**src/rtl/pwm_capture.sv**
```systemverilog
// pwm_capture: measures an incoming PWM waveform and reports its period,
// its high time and an 8-bit duty code, floor(high*256/period), on the same
// 0..255 scale that the fading-LED PWM generator accepts.
//
// Ports:
//   clock      - system clock, all logic on posedge
//   reset      - asynchronous active-low reset
//   pwm_in     - asynchronous PWM input (synchronised internally)
//   period     - last measured period in clock cycles (0 after a stuck event)
//   high_time  - last measured high time in clock cycles (0 after a stuck event)
//   duty       - floor(high_time*256/period), or 255/0 when stuck high/low
//   duty_valid - one-cycle strobe whenever period/high_time/duty update
//   stuck      - no rising edge seen for 2^CNT_WIDTH-1 cycles
//   overrun    - sticky: a rising edge arrived while the divider was busy
module pwm_capture #(
    parameter int CNT_WIDTH = 16
) (
    input  logic                 clock,
    input  logic                 reset,
    input  logic                 pwm_in,
    output logic [CNT_WIDTH-1:0] period,
    output logic [CNT_WIDTH-1:0] high_time,
    output logic [7:0]           duty,
    output logic                 duty_valid,
    output logic                 stuck,
    output logic                 overrun
);

    localparam logic [CNT_WIDTH-1:0] CNT_MAX  = {CNT_WIDTH{1'b1}};
    localparam logic [CNT_WIDTH-1:0] CNT_ONE  = {{(CNT_WIDTH-1){1'b0}}, 1'b1};
    localparam logic [CNT_WIDTH-1:0] CNT_ZERO = {CNT_WIDTH{1'b0}};

    typedef enum logic [1:0] {
        ST_ARM = 2'd0,
        ST_RUN = 2'd1,
        ST_DIV = 2'd2
    } state_t;

    state_t               state_r;
    logic                 s1_r;
    logic                 s2_r;
    logic                 s3_r;
    logic                 rise_s;
    logic                 cnt_sat_s;
    logic [CNT_WIDTH-1:0] period_cnt_r;
    logic [CNT_WIDTH-1:0] high_cnt_r;
    logic [CNT_WIDTH-1:0] p_r;
    logic [CNT_WIDTH-1:0] h_r;
    // One extra bit: the shifted remainder can reach up to 2*p-2.
    logic [CNT_WIDTH:0]   rem_r;
    logic [CNT_WIDTH:0]   rem2_s;
    logic [CNT_WIDTH:0]   rem_next_s;
    logic [7:0]           q_r;
    logic [7:0]           q_next_s;
    logic                 q_bit_s;
    logic [2:0]           step_r;

    // s2 is the synchronised level; s3 only serves edge detection.
    assign rise_s    = s2_r & ~s3_r;
    assign cnt_sat_s = (period_cnt_r == CNT_MAX);

    // Three-flop synchroniser for the asynchronous PWM input
    always_ff @(posedge clock or negedge reset) begin
        if (!reset) begin
            s1_r <= 1'b0;
            s2_r <= 1'b0;
            s3_r <= 1'b0;
        end else begin
            s1_r <= pwm_in;
            s2_r <= s1_r;
            s3_r <= s2_r;
        end
    end

    // Period and high-time counters; they restart at every rise regardless of FSM state
    always_ff @(posedge clock or negedge reset) begin
        if (!reset) begin
            period_cnt_r <= CNT_ZERO;
            high_cnt_r   <= CNT_ZERO;
        end else if (rise_s) begin
            // The rise cycle itself is the first high cycle of the new period.
            period_cnt_r <= CNT_ONE;
            high_cnt_r   <= CNT_ONE;
        end else begin
            if (period_cnt_r != CNT_MAX) begin
                period_cnt_r <= period_cnt_r + CNT_ONE;
            end
            if (s2_r && (high_cnt_r != CNT_MAX)) begin
                high_cnt_r <= high_cnt_r + CNT_ONE;
            end
        end
    end

    // One restoring-divider step: shift the partial remainder, trial-subtract p
    always_comb begin
        rem2_s     = rem_r << 1;
        rem_next_s = rem2_s;
        q_bit_s    = 1'b0;
        if (rem2_s >= {1'b0, p_r}) begin
            rem_next_s = rem2_s - {1'b0, p_r};
            q_bit_s    = 1'b1;
        end else begin
            rem_next_s = rem2_s;
            q_bit_s    = 1'b0;
        end
        q_next_s = {q_r[6:0], q_bit_s};
    end

    // Measurement FSM: arm on first rise, snapshot counters, divide, publish results
    always_ff @(posedge clock or negedge reset) begin
        if (!reset) begin
            state_r    <= ST_ARM;
            p_r        <= CNT_ZERO;
            h_r        <= CNT_ZERO;
            rem_r      <= {(CNT_WIDTH+1){1'b0}};
            q_r        <= 8'd0;
            step_r     <= 3'd0;
            period     <= CNT_ZERO;
            high_time  <= CNT_ZERO;
            duty       <= 8'd0;
            duty_valid <= 1'b0;
            stuck      <= 1'b0;
            overrun    <= 1'b0;
        end else begin
            duty_valid <= 1'b0;
            case (state_r)
                ST_ARM: begin
                    // The first rise only marks the start of a period.
                    if (rise_s) begin
                        stuck   <= 1'b0;
                        state_r <= ST_RUN;
                    end else if (cnt_sat_s && !stuck) begin
                        // Only the first saturation reports; later cycles stay quiet.
                        stuck      <= 1'b1;
                        duty       <= s2_r ? 8'd255 : 8'd0;
                        period     <= CNT_ZERO;
                        high_time  <= CNT_ZERO;
                        duty_valid <= 1'b1;
                    end
                end
                ST_RUN: begin
                    // A rise in the saturation cycle wins over the stuck report.
                    if (rise_s) begin
                        p_r     <= period_cnt_r;
                        h_r     <= high_cnt_r;
                        rem_r   <= {1'b0, high_cnt_r};
                        q_r     <= 8'd0;
                        step_r  <= 3'd0;
                        state_r <= ST_DIV;
                    end else if (cnt_sat_s) begin
                        stuck      <= 1'b1;
                        duty       <= s2_r ? 8'd255 : 8'd0;
                        period     <= CNT_ZERO;
                        high_time  <= CNT_ZERO;
                        duty_valid <= 1'b1;
                        state_r    <= ST_ARM;
                    end
                end
                ST_DIV: begin
                    // A rise now ends a period nobody will measure; the counters
                    // already restarted, so the next rise in RUN is valid again.
                    if (rise_s) begin
                        overrun <= 1'b1;
                    end
                    rem_r  <= rem_next_s;
                    q_r    <= q_next_s;
                    step_r <= step_r + 3'd1;
                    if (step_r == 3'd7) begin
                        // h < p guarantees the quotient fits in 8 bits.
                        period     <= p_r;
                        high_time  <= h_r;
                        duty       <= q_next_s;
                        duty_valid <= 1'b1;
                        state_r    <= ST_RUN;
                    end
                end
                default: begin
                    state_r <= ST_ARM;
                end
            endcase
        end
    end

endmodule
```
**config.mk**
```make
export PLATFORM = asap7
export DESIGN_NAME = pwm_capture
export DESIGN_NICKNAME = d
export VERILOG_FILES = /design/src/rtl/pwm_capture.sv
export SDC_FILE = /design/constraint.sdc
export NUM_CORES = 1
export LEC_CHECK = 0
export BUFFER_PORTS_ARGS = -buffer_cell BUFx2_ASAP7_75t_R
export CORE_MARGIN = 2
export CORE_UTILIZATION = 60
export CORNER = BC
export CTS_CLUSTER_SIZE = 14
export DETAILED_ROUTE_END_ITERATION = 7
export PLACE_DENSITY = 0.8
export SLEW_MARGIN = 10
export SYNTH_ARGS = -nofsm -noshare
export SYNTH_HDL_FRONTEND = slang
export SYNTH_SLANG_ARGS = --single-unit
```
**constraint.sdc**
```tcl
# times in ps, capacitances in fF
create_clock -name clock -period 360 [get_ports clock]
set_clock_uncertainty 15 [all_clocks]
set_input_delay 18 -clock clock [delete_from_list [all_inputs] [get_ports clock]]
set_output_delay 18 -clock clock [all_outputs]
set_load 2 [all_outputs]
```
* Word level (Yosys, flattened, before mapping) *
Index checks and enable logic that the tools add are counted.

word-level totals
  bits in registers = 138
  input bits = 3
  logic and storage cells = 97
  output and inout port bits = 43

operators by class
  multiplexer cells = 43
  equality and inequality tests = 15
  bitwise logic cells = 2
  add/sub/neg operators = 4
  reductions and logical operators = 15
  order comparisons = 1

operators by type and width
  cell                     number
  $mux W16                 12
  $pmux W16 S3             2
  $mux W8                  6
  $add A16 B1 Y16 const B  2
  $ne A16 B16 Y1 const B   2
  $pmux W16 S2             1
  $pmux W8 S3              1
  $ge A17 B16 Y1           1
  $eq A16 B16 Y1 const B   1
  $sub A16 B16 Y16         1
  $ne A2 B2 Y1 const B     7
  $pmux W7 S2              1
  $mux W1                  10
  $mux W2                  4
  $reduce_bool A2 Y1       4
  $mux W7                  1
  $ne A3 B3 Y1 const B     2
  $pmux W2 S3              1
  $pmux W3 S2              1
  $reduce_and A2 Y1        3
  $reduce_and A6 Y1        1
  $reduce_and A4 Y1        1
  $add A3 B1 Y3 const B    1
  $eq A3 B3 Y1 const B     1
  12 further kinds         13

* Depth between registers and ports, before layout *
Gate-level depths: netlist of the first run.

  depth after elaboration = 5
  depth in mapped cells = 12

* Least setup slack after synthesis of the first run *
OpenSTA, ideal clock, no wires.

  path type = reg-to-reg
  start point = register high_cnt_r[0]
  end point = register high_cnt_r[0]
  clock period less this slack = 342.3 ps
  path slack = 17.7 ps
  required time = 330.4 ps
  stages on the path, launching flop included = 12
  arrival = 312.7 ps
  path through = DFFASRHQNx1 > BUFx6f > OR4x1 > OR5x1 > OR4x1 > OR3x1 > OR4x1 > OAI21x1 > OR2x2 > BUFx6f > BUFx12f > OA21x2

between the ends
  cells in the longest elaborated chain, start to end = 3

ends and longest elaborated chain
  item                                                      RTL line  source
  start, declared                                           46        logic [CNT_WIDTH-1:0] high_cnt_r;
  start signal, assigned                                    89        high_cnt_r <= high_cnt_r + CNT_ONE;
  $add A16 B1 Y16 / $ne A16 B16 Y1 (equally long branches)  89, 88
  $mux W16 / $logic_and A1 B1 Y1 (equally long branches)    88        if (s2_r && (high_cnt_r != CNT_MAX)) begin
  $mux W16 / $reduce_bool A2 Y1 (equally long branches)     -

Several ways; a longest one is shown, not always the timed one. The select of a mux whose other input is x is not followed.
A chain may end at the register's enable or synchronous reset.

* Final worst setup path of the first run *
  start point = register high_cnt_r[2]
  end point = register high_cnt_r[0]

between the ends
  cells in the longest elaborated chain, start to end = 3

ends and longest elaborated chain
  item                                 RTL line
  $ne A16 B16 Y1                       88
  $logic_and A1 B1 Y1                  88
  $reduce_bool A2 Y1 (no source line)  -

Every way passes these cells.

==> reports/results.ini, run 1 <==
[status]
outcome=finished clean

[routing]
drt_pass1_iterations=4
drt-total-wl_um=2120
vias=7511
top_layer=M5
wl_m2_um=762
drc=0
dr_wl_m4_um=221
post_drt_via_cell_ratio=7.21
ant_nets=0
wl_per_cell_um=2.04
drt_iter0_drc=229
wl_m3_um=1100

[synthesis]
avgSynthCellArea_um2=0.149
ys_seq_elements=138
synth_flop_cell=DFFASRHQNx1
synth_xor_area_share_pct=6.25
synth_top_area_share_pct=47.4
synthCells=743
synth.largest_area_cell=DFFASRHQNx1
synth_comb_area_leader=compound AO/OA/AOI/OAI gates
yosys_warnings=1
synthTopCellsByCount=DFFASRHQNx1, INVx1, AO21x1
synthDistinctLibCells=35
netlist_area_um2=110
ys_seq_area_share_pct=47.4
synthSimpleGateAreaFrac_pct=16.2
async_flop_share_pct=100
synthAdderAreaFrac_pct=0.779
synth_compound_area_share_pct=22.8
synth.area.top_cells=DFFASRHQNx1, XNOR2x2, OAI21x1
synth_most_common_cell=DFFASRHQNx1

[finish]
multiInputGateArea_um2=50.9
nets=936
seq_area_um2=52.3
finalInstanceArea_um2=127
syn2layout_area_growth_pct=15.0
fillers=892
drive_gt1_share_pct=29.8
antennaDiodeCount=0

[clocking]
clk_latency_ps=63
h-tree-depth=4
tritoncts=done
clock_sinks=138
clkTransAtPathRegs_ps=11
cts_buffer_depth=2
cts_buffers=17
cts_root_buf=BUFx4

[critical_path]
r2r_start=high_cnt_r[2]
crit_fanout=14
endpoint_kind=register
regToRegSetupSlack_ps=8
ff2ff_path_depth=8
r2r-end=high_cnt_r[0]
critPathKind=register to register
worstPathArrival_ps=383
required_ps=391
start_kind=register

[sta]
slew_violations=0
setup_viol=0
rsz0062_at_grt=false
hold_viol_final=0
maxSlewHeadroom_pct=46.2
fin_tns_setup_ps=0
period_share_pct=97.7
period_minus_slack_ps=352
worstMarginPinSlew_ps=172
fmax_mhz=2840

[die]
coreArea_um2=179
die_x_um=17.6
die_h_um=17.6
pin_count=46
initial_core_util_pct=61.8
die_area_um2=308
row_count=49

[global_routing]
grt_max_degree=73
grt_pass1_vias=6958
grt-ovfl-total=0
grt_usage_pct=8.57
grt_pass1_wl_um=3440

[power]
vdd_ir_drop_max_mv=6.64
cellPowerDensity_nw_per_um2=21000
p_leak_uw=0.0649

[placement]
dpl_cell_area_um2=121
dp.final_hpwl_um=1550
gp_congestion=0.569
io_buffers=45

[min_path]
hold_path_class=input port to async pin

[job]
maxCapViolCount=0

==> sequential cells by signal, summed over array words and instances, names as in the netlist, 2 cells and up <==
register      flops
h_r              16
high_cnt_r       16
high_time        16
p_r              16
period           16
period_cnt_r     16
rem_r            16
duty              8
q_r               7
step_r            3
state_r           2
==> routing by layer <==
layer | GRT usage, % | vias to the layer above
M2 | 19.7 | 4201
M6 | 0 | 0
M5 | 1.85 | 0
M7 | 0 | -
M1 | - | 2749
M3 | 18.1 | 517
M4 | 1.93 | 44
==> worst max-delay path, cell delays in order, from the launching register on <==
cell and delay, ps:
DFFASRHQNx1 54, OR4x1 41, OR5x1 46, OR4x1 38
OR3x1 34, OR4x1 31, OAI21x1 12, OR2x2 37
OA21x2 24
==> area by class of cell <==
type / instances / share of cell area, %
tap: 98 / 2.25
clock inverter: 8 / 0.528
multi-input combinational: 475 / 40.1
clock buffer: 23 / 3.58
sequential: 138 / 41.2
inverter: 87 / 3.00
tie: 138 / 4.75
timing repair buffer: 75 / 4.64
==> where the power goes <==
group	internal, uW	switching [uW]	total, uW
clock network	365	237	602
registers	638	190	828
logic	705	532	1240
==> cells in the final DEF (no fill, tap or decap), drive strengths merged, types with 9 or more instances in the layout <==
cell type    n
TIEHI      138
OR3         49
XNOR2       36
INV         95
AND3        31
OAI21       49
BUF         98
AND2        58
OAI22        9
OA21        31
AO21        63
NAND2       30
OR2         14
DFFASRHQN  138
AOI21       28
OA211       18
==> worst max-delay path by stage <==
stage / start / endpoint / slack, ps / cells after the start
after floorplan: high_cnt_r[0] / high_cnt_r[0] / 18 / 11
final: high_cnt_r[2] / high_cnt_r[0] / 8 / 8
after detailed placement: high_cnt_r[2] / high_cnt_r[0] / 16 / 8
after global routing: high_cnt_r[2] / high_cnt_r[0] / 2 / 8
after global placement: high_cnt_r[2] / high_cnt_r[0] / 22 / 8
after CTS: high_cnt_r[2] / high_cnt_r[0] / 10 / 8
==> per-stage QoR <==
stage | power [uW] | setup WS [ps] | hold WS, ps | utilization (%) | cells
6_report | 2670 | 8.43 | 6.52 | 71.1 | 1042
4_1_cts | 2670 | 10.2 | 8.77 | 71.1 | 1042
3_3_place_gp | 2050 | 22.0 | 4.24 | 67.6 | 998
5_1_grt | 2750 | 2.20 | 4.73 | 71.1 | 1042
2_1_floorplan | 1950 | 17.7 | -13.9 | - | 880
3_5_place_dp | 2060 | 16.0 | 4.21 | 67.6 | 998
==> logic make-up (layout without fill, tap and decap cells) <==
| logic type | count (synthesis) | after routing |
|---|---|---|
| compound gates | 225 | 225 |
| simple gates | 201 | 201 |
| flops | 138 | 138 |
| buf+inv | 129 | 193 |
| xor+xnor | 43 | 43 |
| fa+ha+maj | 6 | 6 |
| other cells | 1 | 138 |
==> what timing repair did <==
| action | in CTS | in global routing |
|---|---|---|
| hold buffers | 13 | 0 |
| endpoints found under the hold margin | 77 | 0 |
| setup buffers | 0 | 0 |
Power figures use the tool's default switching activity.
==> run 2: changes to the inputs <==
--- a/config.mk
+++ b/config.mk
@@ -6,6 +6,7 @@
 export NUM_CORES = 1
 export LEC_CHECK = 0
 export BUFFER_PORTS_ARGS = -buffer_cell BUFx2_ASAP7_75t_R
+export CORE_ASPECT_RATIO = 1.4
 export CORE_MARGIN = 2
 export CORE_UTILIZATION = 60
 export CORNER = BC
==> reports/results.ini, run 2 (synthesized netlist as in run 1, its figures left out) <==
[die]
die_area_um2=310  ; was 308 um^2
die_x_um=15.5  ; was 17.6 um
row_count=58  ; was 49
coreArea_um2=178  ; was 179 um^2
die_h_um=20.1  ; was 17.6 um
pin_count=46  ; unchanged
initial_core_util_pct=61.9  ; was 61.8%

[sta]
maxSlewHeadroom_pct=40.5  ; was 46.2%
period_minus_slack_ps=354  ; was 352 ps
fin_tns_setup_ps=0  ; unchanged
period_share_pct=98.4  ; was 97.7%
setup_viol=0  ; unchanged
fmax_mhz=2820  ; was 2840 MHz
rsz0062_at_grt=false  ; unchanged
hold_viol_final=0  ; unchanged
worstMarginPinSlew_ps=190  ; was 172 ps
slew_violations=0  ; unchanged

[routing]
post_drt_via_cell_ratio=7.13  ; was 7.21
ant_nets=0  ; unchanged
wl_per_cell_um=2.00  ; was 2.04 um
drt_pass1_iterations=4  ; unchanged
drc=0  ; unchanged
drt_iter0_drc=219  ; was 229
drt-total-wl_um=2120  ; about the same
vias=7549  ; was 7511

[critical_path]
start_kind=register  ; unchanged
worstPathArrival_ps=387  ; was 383 ps
ff2ff_path_depth=8  ; unchanged
endpoint_kind=register  ; unchanged
max_stage_delay_ps=52  ; was 54 ps
crit_fanout=14  ; unchanged
required_ps=393  ; was 391 ps
crit_path_frequent_cell=OR4x1  ; unchanged
critPathKind=register to register  ; unchanged
cp_slowest_cell=DFFASRHQNx1  ; unchanged
worstPathCellList=OR4x1 -> OR5x1 -> OR4x1 -> OR3x1 -> OR4x1 -> OAI21x1 -> OR2x2 -> OA21x2  ; unchanged

[finish]
drive_gt1_share_pct=29.7  ; was 29.8%
final_cell_mix=DFFASRHQNx1, TIEHIx1, INVx1, AO21x1, AND2x2  ; unchanged
final_cells=1059  ; was 1042
antennaDiodeCount=0  ; unchanged
syn2layout_area_growth_pct=16.5  ; was 15.0%
nets=934  ; was 936

[clocking]
cts_buffers=17  ; unchanged
h-tree-depth=4  ; unchanged
cts_root_buf=BUFx4  ; unchanged
clkTransAtPathRegs_ps=13  ; was 11 ps
clock_sinks=138  ; unchanged
cts-resized-gates=0
tritoncts=done  ; unchanged
clk_latency_ps=65  ; was 63 ps
cts_buffer_depth=2  ; unchanged

[placement]
dp_cells=1015  ; was 998
io_buffers=45  ; unchanged
gp_congestion=0.638  ; was 0.569
dp.final_hpwl_um=1560  ; was 1550 um

[global_routing]
grt_pass1_vias=6808  ; was 6958
grt_usage_pct=8.34  ; was 8.57%
grt-ovfl-total=0  ; unchanged
grt_pass1_wl_um=3460  ; was 3440 um
grt_max_degree=53  ; was 73

[status]
outcome=finished clean  ; unchanged

[min_path]
hold_path_class=input port to async pin  ; unchanged

[power]
vdd_ir_drop_max_mv=6.28  ; was 6.64 mV
p_leak_uw=0.0647  ; was 0.0649 uW
cellPowerDensity_nw_per_um2=20900  ; was 21000 nW/um^2

[job]
maxCapViolCount=0  ; unchanged

==> run 2: cell types whose count changed in the layout (fill, tap and decap cells not counted), sizes merged <==
| cell | change |
|---|---|
| CKINVDC | +6 |
| INV | -1 |
| BUF | -6 |
==> run 2: layout make-up <==
class,instances,area [um^2]
Sequential cell,138,52.3
Multi-Input combinational cell,475,50.9
Fill cell,877,49.8
Tie cell,138,6.04
Timing Repair Buffer,73,5.69
Clock buffer,19,3.83
Inverter,87,3.81
Tap cell,116,3.38
Clock inverter,13,2.70
==> run 2: report_power, final <==
group | leakage, uW | internal, uW | switching (uW)
sequential | 0.0148 | 638 | 189
clock | 0.00483 | 331 | 278
combinational | 0.0451 | 707 | 547
total | 0.0647 | 1680 | 1010
==> run 2: final timing paths <==
| check | start | to | slack [ps] |
|---|---|---|---|
| worst max-delay path | high_cnt_r[3] | high_cnt_r[0] | 6 |
| worst min-delay path | reset | rem_r[1] | 7 |
| worst max register to register | high_cnt_r[3] | high_cnt_r[0] | 6 |
| worst min register to register | s1_r | s2_r | 17 |
| max in group asynchronous | reset | period[9] | 254 |
| min in group clock | pwm_in | s1_r | 10 |
==> run 2: repair_timing <==
action                                 4_1_cts  5_1_grt
hold buffers                                12        0
endpoints found under the hold margin       53        0
setup buffers                                0        0
==> run 2: stage by stage <==
step           setup slack (ps)  power [uW]  util, %  hold slack [ps]  area, um^2
2_1_floorplan              17.7        1950        -            -13.9         116
3_3_place_gp               24.5        2050     67.9             4.18         121
3_5_place_dp               17.5        2070     67.9             4.17         121
4_1_cts                    11.4        2680     72.1             8.12         129
5_1_grt                   0.147        2770     72.1             8.74         129
6_report                   5.65        2690     72.1             6.85         129
==> run 2: metal layers <==
| metal | wire length, um | vias to the layer above | share of wire (%) | global-route usage [%] |
|---|---|---|---|---|
| M1 | - | 2746 | - | - |
| M3 | 1160 | 481 | 55 | 18.1 |
| M7 | 0 | - | 0 | 0 |
| M6 | 0 | 0 | 0 | 0 |
| M5 | 50 | 0 | 2.4 | 2.06 |
| M4 | 162 | 47 | 7.7 | 1.94 |
| M2 | 741 | 4275 | 35 | 18.4 |
==> run 2: worst max-delay path, delay by kind of cell (launching register included) <==
family | cells | cell delay, ps
simple gates | 6 | 231
compound gates | 2 | 37
flops | 1 | 52
==> run 3: changes to the inputs <==
--- a/config.mk
+++ b/config.mk
@@ -5,6 +5,7 @@
 export SDC_FILE = /design/constraint.sdc
 export NUM_CORES = 1
 export LEC_CHECK = 0
+export ABC_AREA = 1
 export BUFFER_PORTS_ARGS = -buffer_cell BUFx2_ASAP7_75t_R
 export CORE_ASPECT_RATIO = 1.4
 export CORE_MARGIN = 2
==> reports/results.ini, run 3 <==
[status]
outcome=finished clean  ; unchanged

[critical_path]
crit_fanout=33  ; was 14
worstPathArrival_ps=324  ; was 387 ps
required_ps=392  ; was 393 ps
regToRegSetupSlack_ps=68  ; was 6 ps
r2r_start=period_cnt_r[0]  ; was high_cnt_r[3]
ff2ff_path_depth=9  ; was 8
r2r-end=high_time[1]  ; was high_cnt_r[0]
start_kind=register  ; unchanged
endpoint_kind=register  ; unchanged
critPathKind=register to register  ; unchanged

[sta]
fin_tns_setup_ps=0  ; unchanged
fmax_mhz=3430  ; was 2820 MHz
period_minus_slack_ps=292  ; was 354 ps
period_share_pct=81.1  ; was 98.4%
setup_viol=0  ; unchanged
maxSlewHeadroom_pct=35.5  ; was 40.5%
worstMarginPinSlew_ps=206  ; was 190 ps
hold_viol_final=0  ; unchanged
slew_violations=0  ; unchanged
rsz0062_at_grt=false  ; unchanged

[synthesis]
synthTopCellsByCount=NOR2x1, INVx1, DFFASRHQNx1  ; was DFFASRHQNx1, INVx1, AO21x1
avgSynthCellArea_um2=0.133  ; was 0.149 um^2
synthCells=968  ; was 743
netlist_area_um2=129  ; was 110 um^2
synth_top_area_share_pct=40.6  ; was 47.4%
ys_seq_area_share_pct=40.6  ; was 47.4%
ys_seq_elements=138  ; unchanged
async_flop_share_pct=100  ; unchanged
synthDistinctLibCells=37  ; was 35
yosys_warnings=1  ; unchanged
synth_most_common_cell=NOR2x1  ; was DFFASRHQNx1
synth.area.top_cells=DFFASRHQNx1, NOR2x1, OAI21x1  ; was DFFASRHQNx1, XNOR2x2, OAI21x1
synth.largest_area_cell=DFFASRHQNx1  ; unchanged
synth_flop_cell=DFFASRHQNx1  ; unchanged

[routing]
drc=0  ; unchanged
drt_iter0_drc=249  ; was 219
wl_per_cell_um=1.94  ; was 2.00 um
post_drt_via_cell_ratio=6.64  ; was 7.13
vias=8565  ; was 7549
ant_nets=0  ; unchanged
drt_pass1_iterations=4  ; unchanged
drt-total-wl_um=2500  ; was 2120 um

[finish]
antennaDiodeCount=0  ; unchanged
nets=1154  ; was 934
final_cell_mix=NOR2x1, INVx1, DFFASRHQNx1, TIEHIx1, AO21x1  ; was DFFASRHQNx1, TIEHIx1, INVx1, AO21x1, AND2x2
seq_area_um2=52.3  ; unchanged
fillers=1174  ; was 877
syn2layout_area_growth_pct=12.8  ; was 16.5%
drive_gt1_share_pct=17.1  ; was 29.7%
final_cells=1289  ; was 1059
final_common_cell=NOR2x1
multiInputGateArea_um2=65.8  ; was 50.9 um^2

[power]
clkPwrFrac_pct=18.9  ; was 22.7%
vdd_ir_drop_max_mv=7.23  ; was 6.28 mV
p_leak_uw=0.0717  ; was 0.0647 uW
p_int_uw=1690  ; was 1680 uW
cellPowerDensity_nw_per_um2=21800  ; was 20900 nW/um^2
power.share.sequential_pct=26.4  ; was 30.7%
switching_share_pct=46.7  ; was 37.7%
combPwrFrac_pct=54.7  ; was 46.6%
finalPower_uw=3170  ; was 2690 uW
switching_power_uw=1480  ; was 1010 uW

[die]
initial_core_util_pct=61.6  ; was 61.9%
die_area_um2=350  ; was 310 um^2
die_x_um=16.4  ; was 15.5 um
coreArea_um2=209  ; was 178 um^2
die_h_um=21.3  ; was 20.1 um
row_count=63  ; was 58
pin_count=46  ; unchanged

[global_routing]
grt_pass1_wl_um=4050  ; was 3460 um
grt-ovfl-total=0  ; unchanged
grt_pass1_vias=7936  ; was 6808
grt_usage_pct=9.01  ; was 8.34%
grt_max_degree=57  ; was 53

[clocking]
cts_buffer_depth=2  ; unchanged
cts_setup_buffers=0  ; unchanged
cts_hold_buf=11  ; was 12
h-tree-depth=4  ; unchanged
clkTransAtPathRegs_ps=13  ; about the same
cts_buffers=17  ; unchanged
cts-resized-gates=0  ; unchanged
cts_root_buf=BUFx4  ; unchanged
tritoncts=done  ; unchanged
clock_sinks=138  ; unchanged
clk_latency_ps=63  ; was 65 ps

[placement]
io_buffers=45  ; unchanged
gp_congestion=0.587  ; was 0.638
dp_cells=1246  ; was 1015
dp.final_hpwl_um=1860  ; was 1560 um

[min_path]
hold_path_class=input port to async pin  ; unchanged

[job]
maxCapViolCount=0  ; unchanged

==> run 3: changes by cell type in the layout (fill, tap and decap cells not counted), moves of 23 or more <==
cell	before	now
NAND2x1	30	78
NOR2x1	7	154
AND2x2	58	11
AO21x1	63	94
XNOR2x2	36	10
OR3x1	48	1
INVx1	87	146
AND3x1	31	59
OAI21x1	49	72
AOI21x1	28	52
==> run 3: per-stage QoR <==
stage | setup WS, ps | cell area [um^2] | utilization, % | hold slack (ps)
2_1_floorplan | 108 | 135 | - | -13.9
3_3_place_gp | 76.0 | 139 | 66.4 | 4.16
3_5_place_dp | 74.1 | 139 | 66.4 | 4.52
4_1_cts | 70.5 | 145 | 69.4 | 8.19
5_1_grt | 56.4 | 145 | 69.4 | 6.72
6_report | 68.1 | 145 | 69.4 | 6.84
==> run 3: final cells by class <==
type / instances / share of cell area, %
inverters: 150 / 4.55
flip-flops and latches: 138 / 36.0
tie cells: 138 / 4.15
clock inverters: 11 / 0.822
clock buffers: 21 / 2.92
well taps: 126 / 2.53
multi-input cells: 635 / 45.3
repair buffers: 70 / 3.78
==> run 3: worst max path at each step <==
stage	start	end	slack (ps)
final	period_cnt_r[0]	high_time[1]	68
after global placement	rem_r[11]	rem_r[15]	76
after detailed placement	rem_r[11]	rem_r[11]	74
after global routing	p_r[7]	rem_r[12]	56
after floorplan	rem_r[5]	rem_r[14]	108
after CTS	rem_r[9]	rem_r[12]	70
==> run 3: logic make-up (layout without fill, tap and decap cells) <==
family,after synthesis,after routing,share of synthesized area (%)
AND/OR/NAND/NOR,349,349,25.7
flip-flops,138,138,40.6
buffers and inverters,194,252,8.35
adder cells (fa/ha/maj),1,1,0.158
other,1,138,0.0339
XOR/XNOR,40,40,5.04
AO/OA/AOI/OAI,245,245,20.1
==> run 3: worst max-delay path, stage by stage (launching register included) <==
cell and delay (ps):
DFFASRHQNx1 55, NOR2x1 18, AND3x2 30, INVx2 10, NOR2x2 14, NAND2x2 19
OAI21x1 21, BUFx3 34, AND3x1 28, AO21x1 13
==> run 3: power groups by stage <==
| stage | sequential (uW) | combinational, uW | clock [uW] |
|---|---|---|---|
| after global routing | 846 | 1810 | 623 |
| after global placement | 843 | 1710 | 0 |
| after CTS | 836 | 1730 | 605 |
| after detailed placement | 845 | 1720 | 0 |
| after floorplan | 809 | 1580 | 0 |
| final | 836 | 1730 | 600 |
==> run 3: layer usage <==
layer  up-vias  wire length, um  share of wire (%)  track usage (%)
M7           -                0                  0                0
M1        3280                -                  -                -
M4          44              240                9.6             1.52
M5           0               50                2.0             2.18
M2        4727              852                 34             20.3
M6           0                0                  0                0
M3         514             1350                 54             19.6
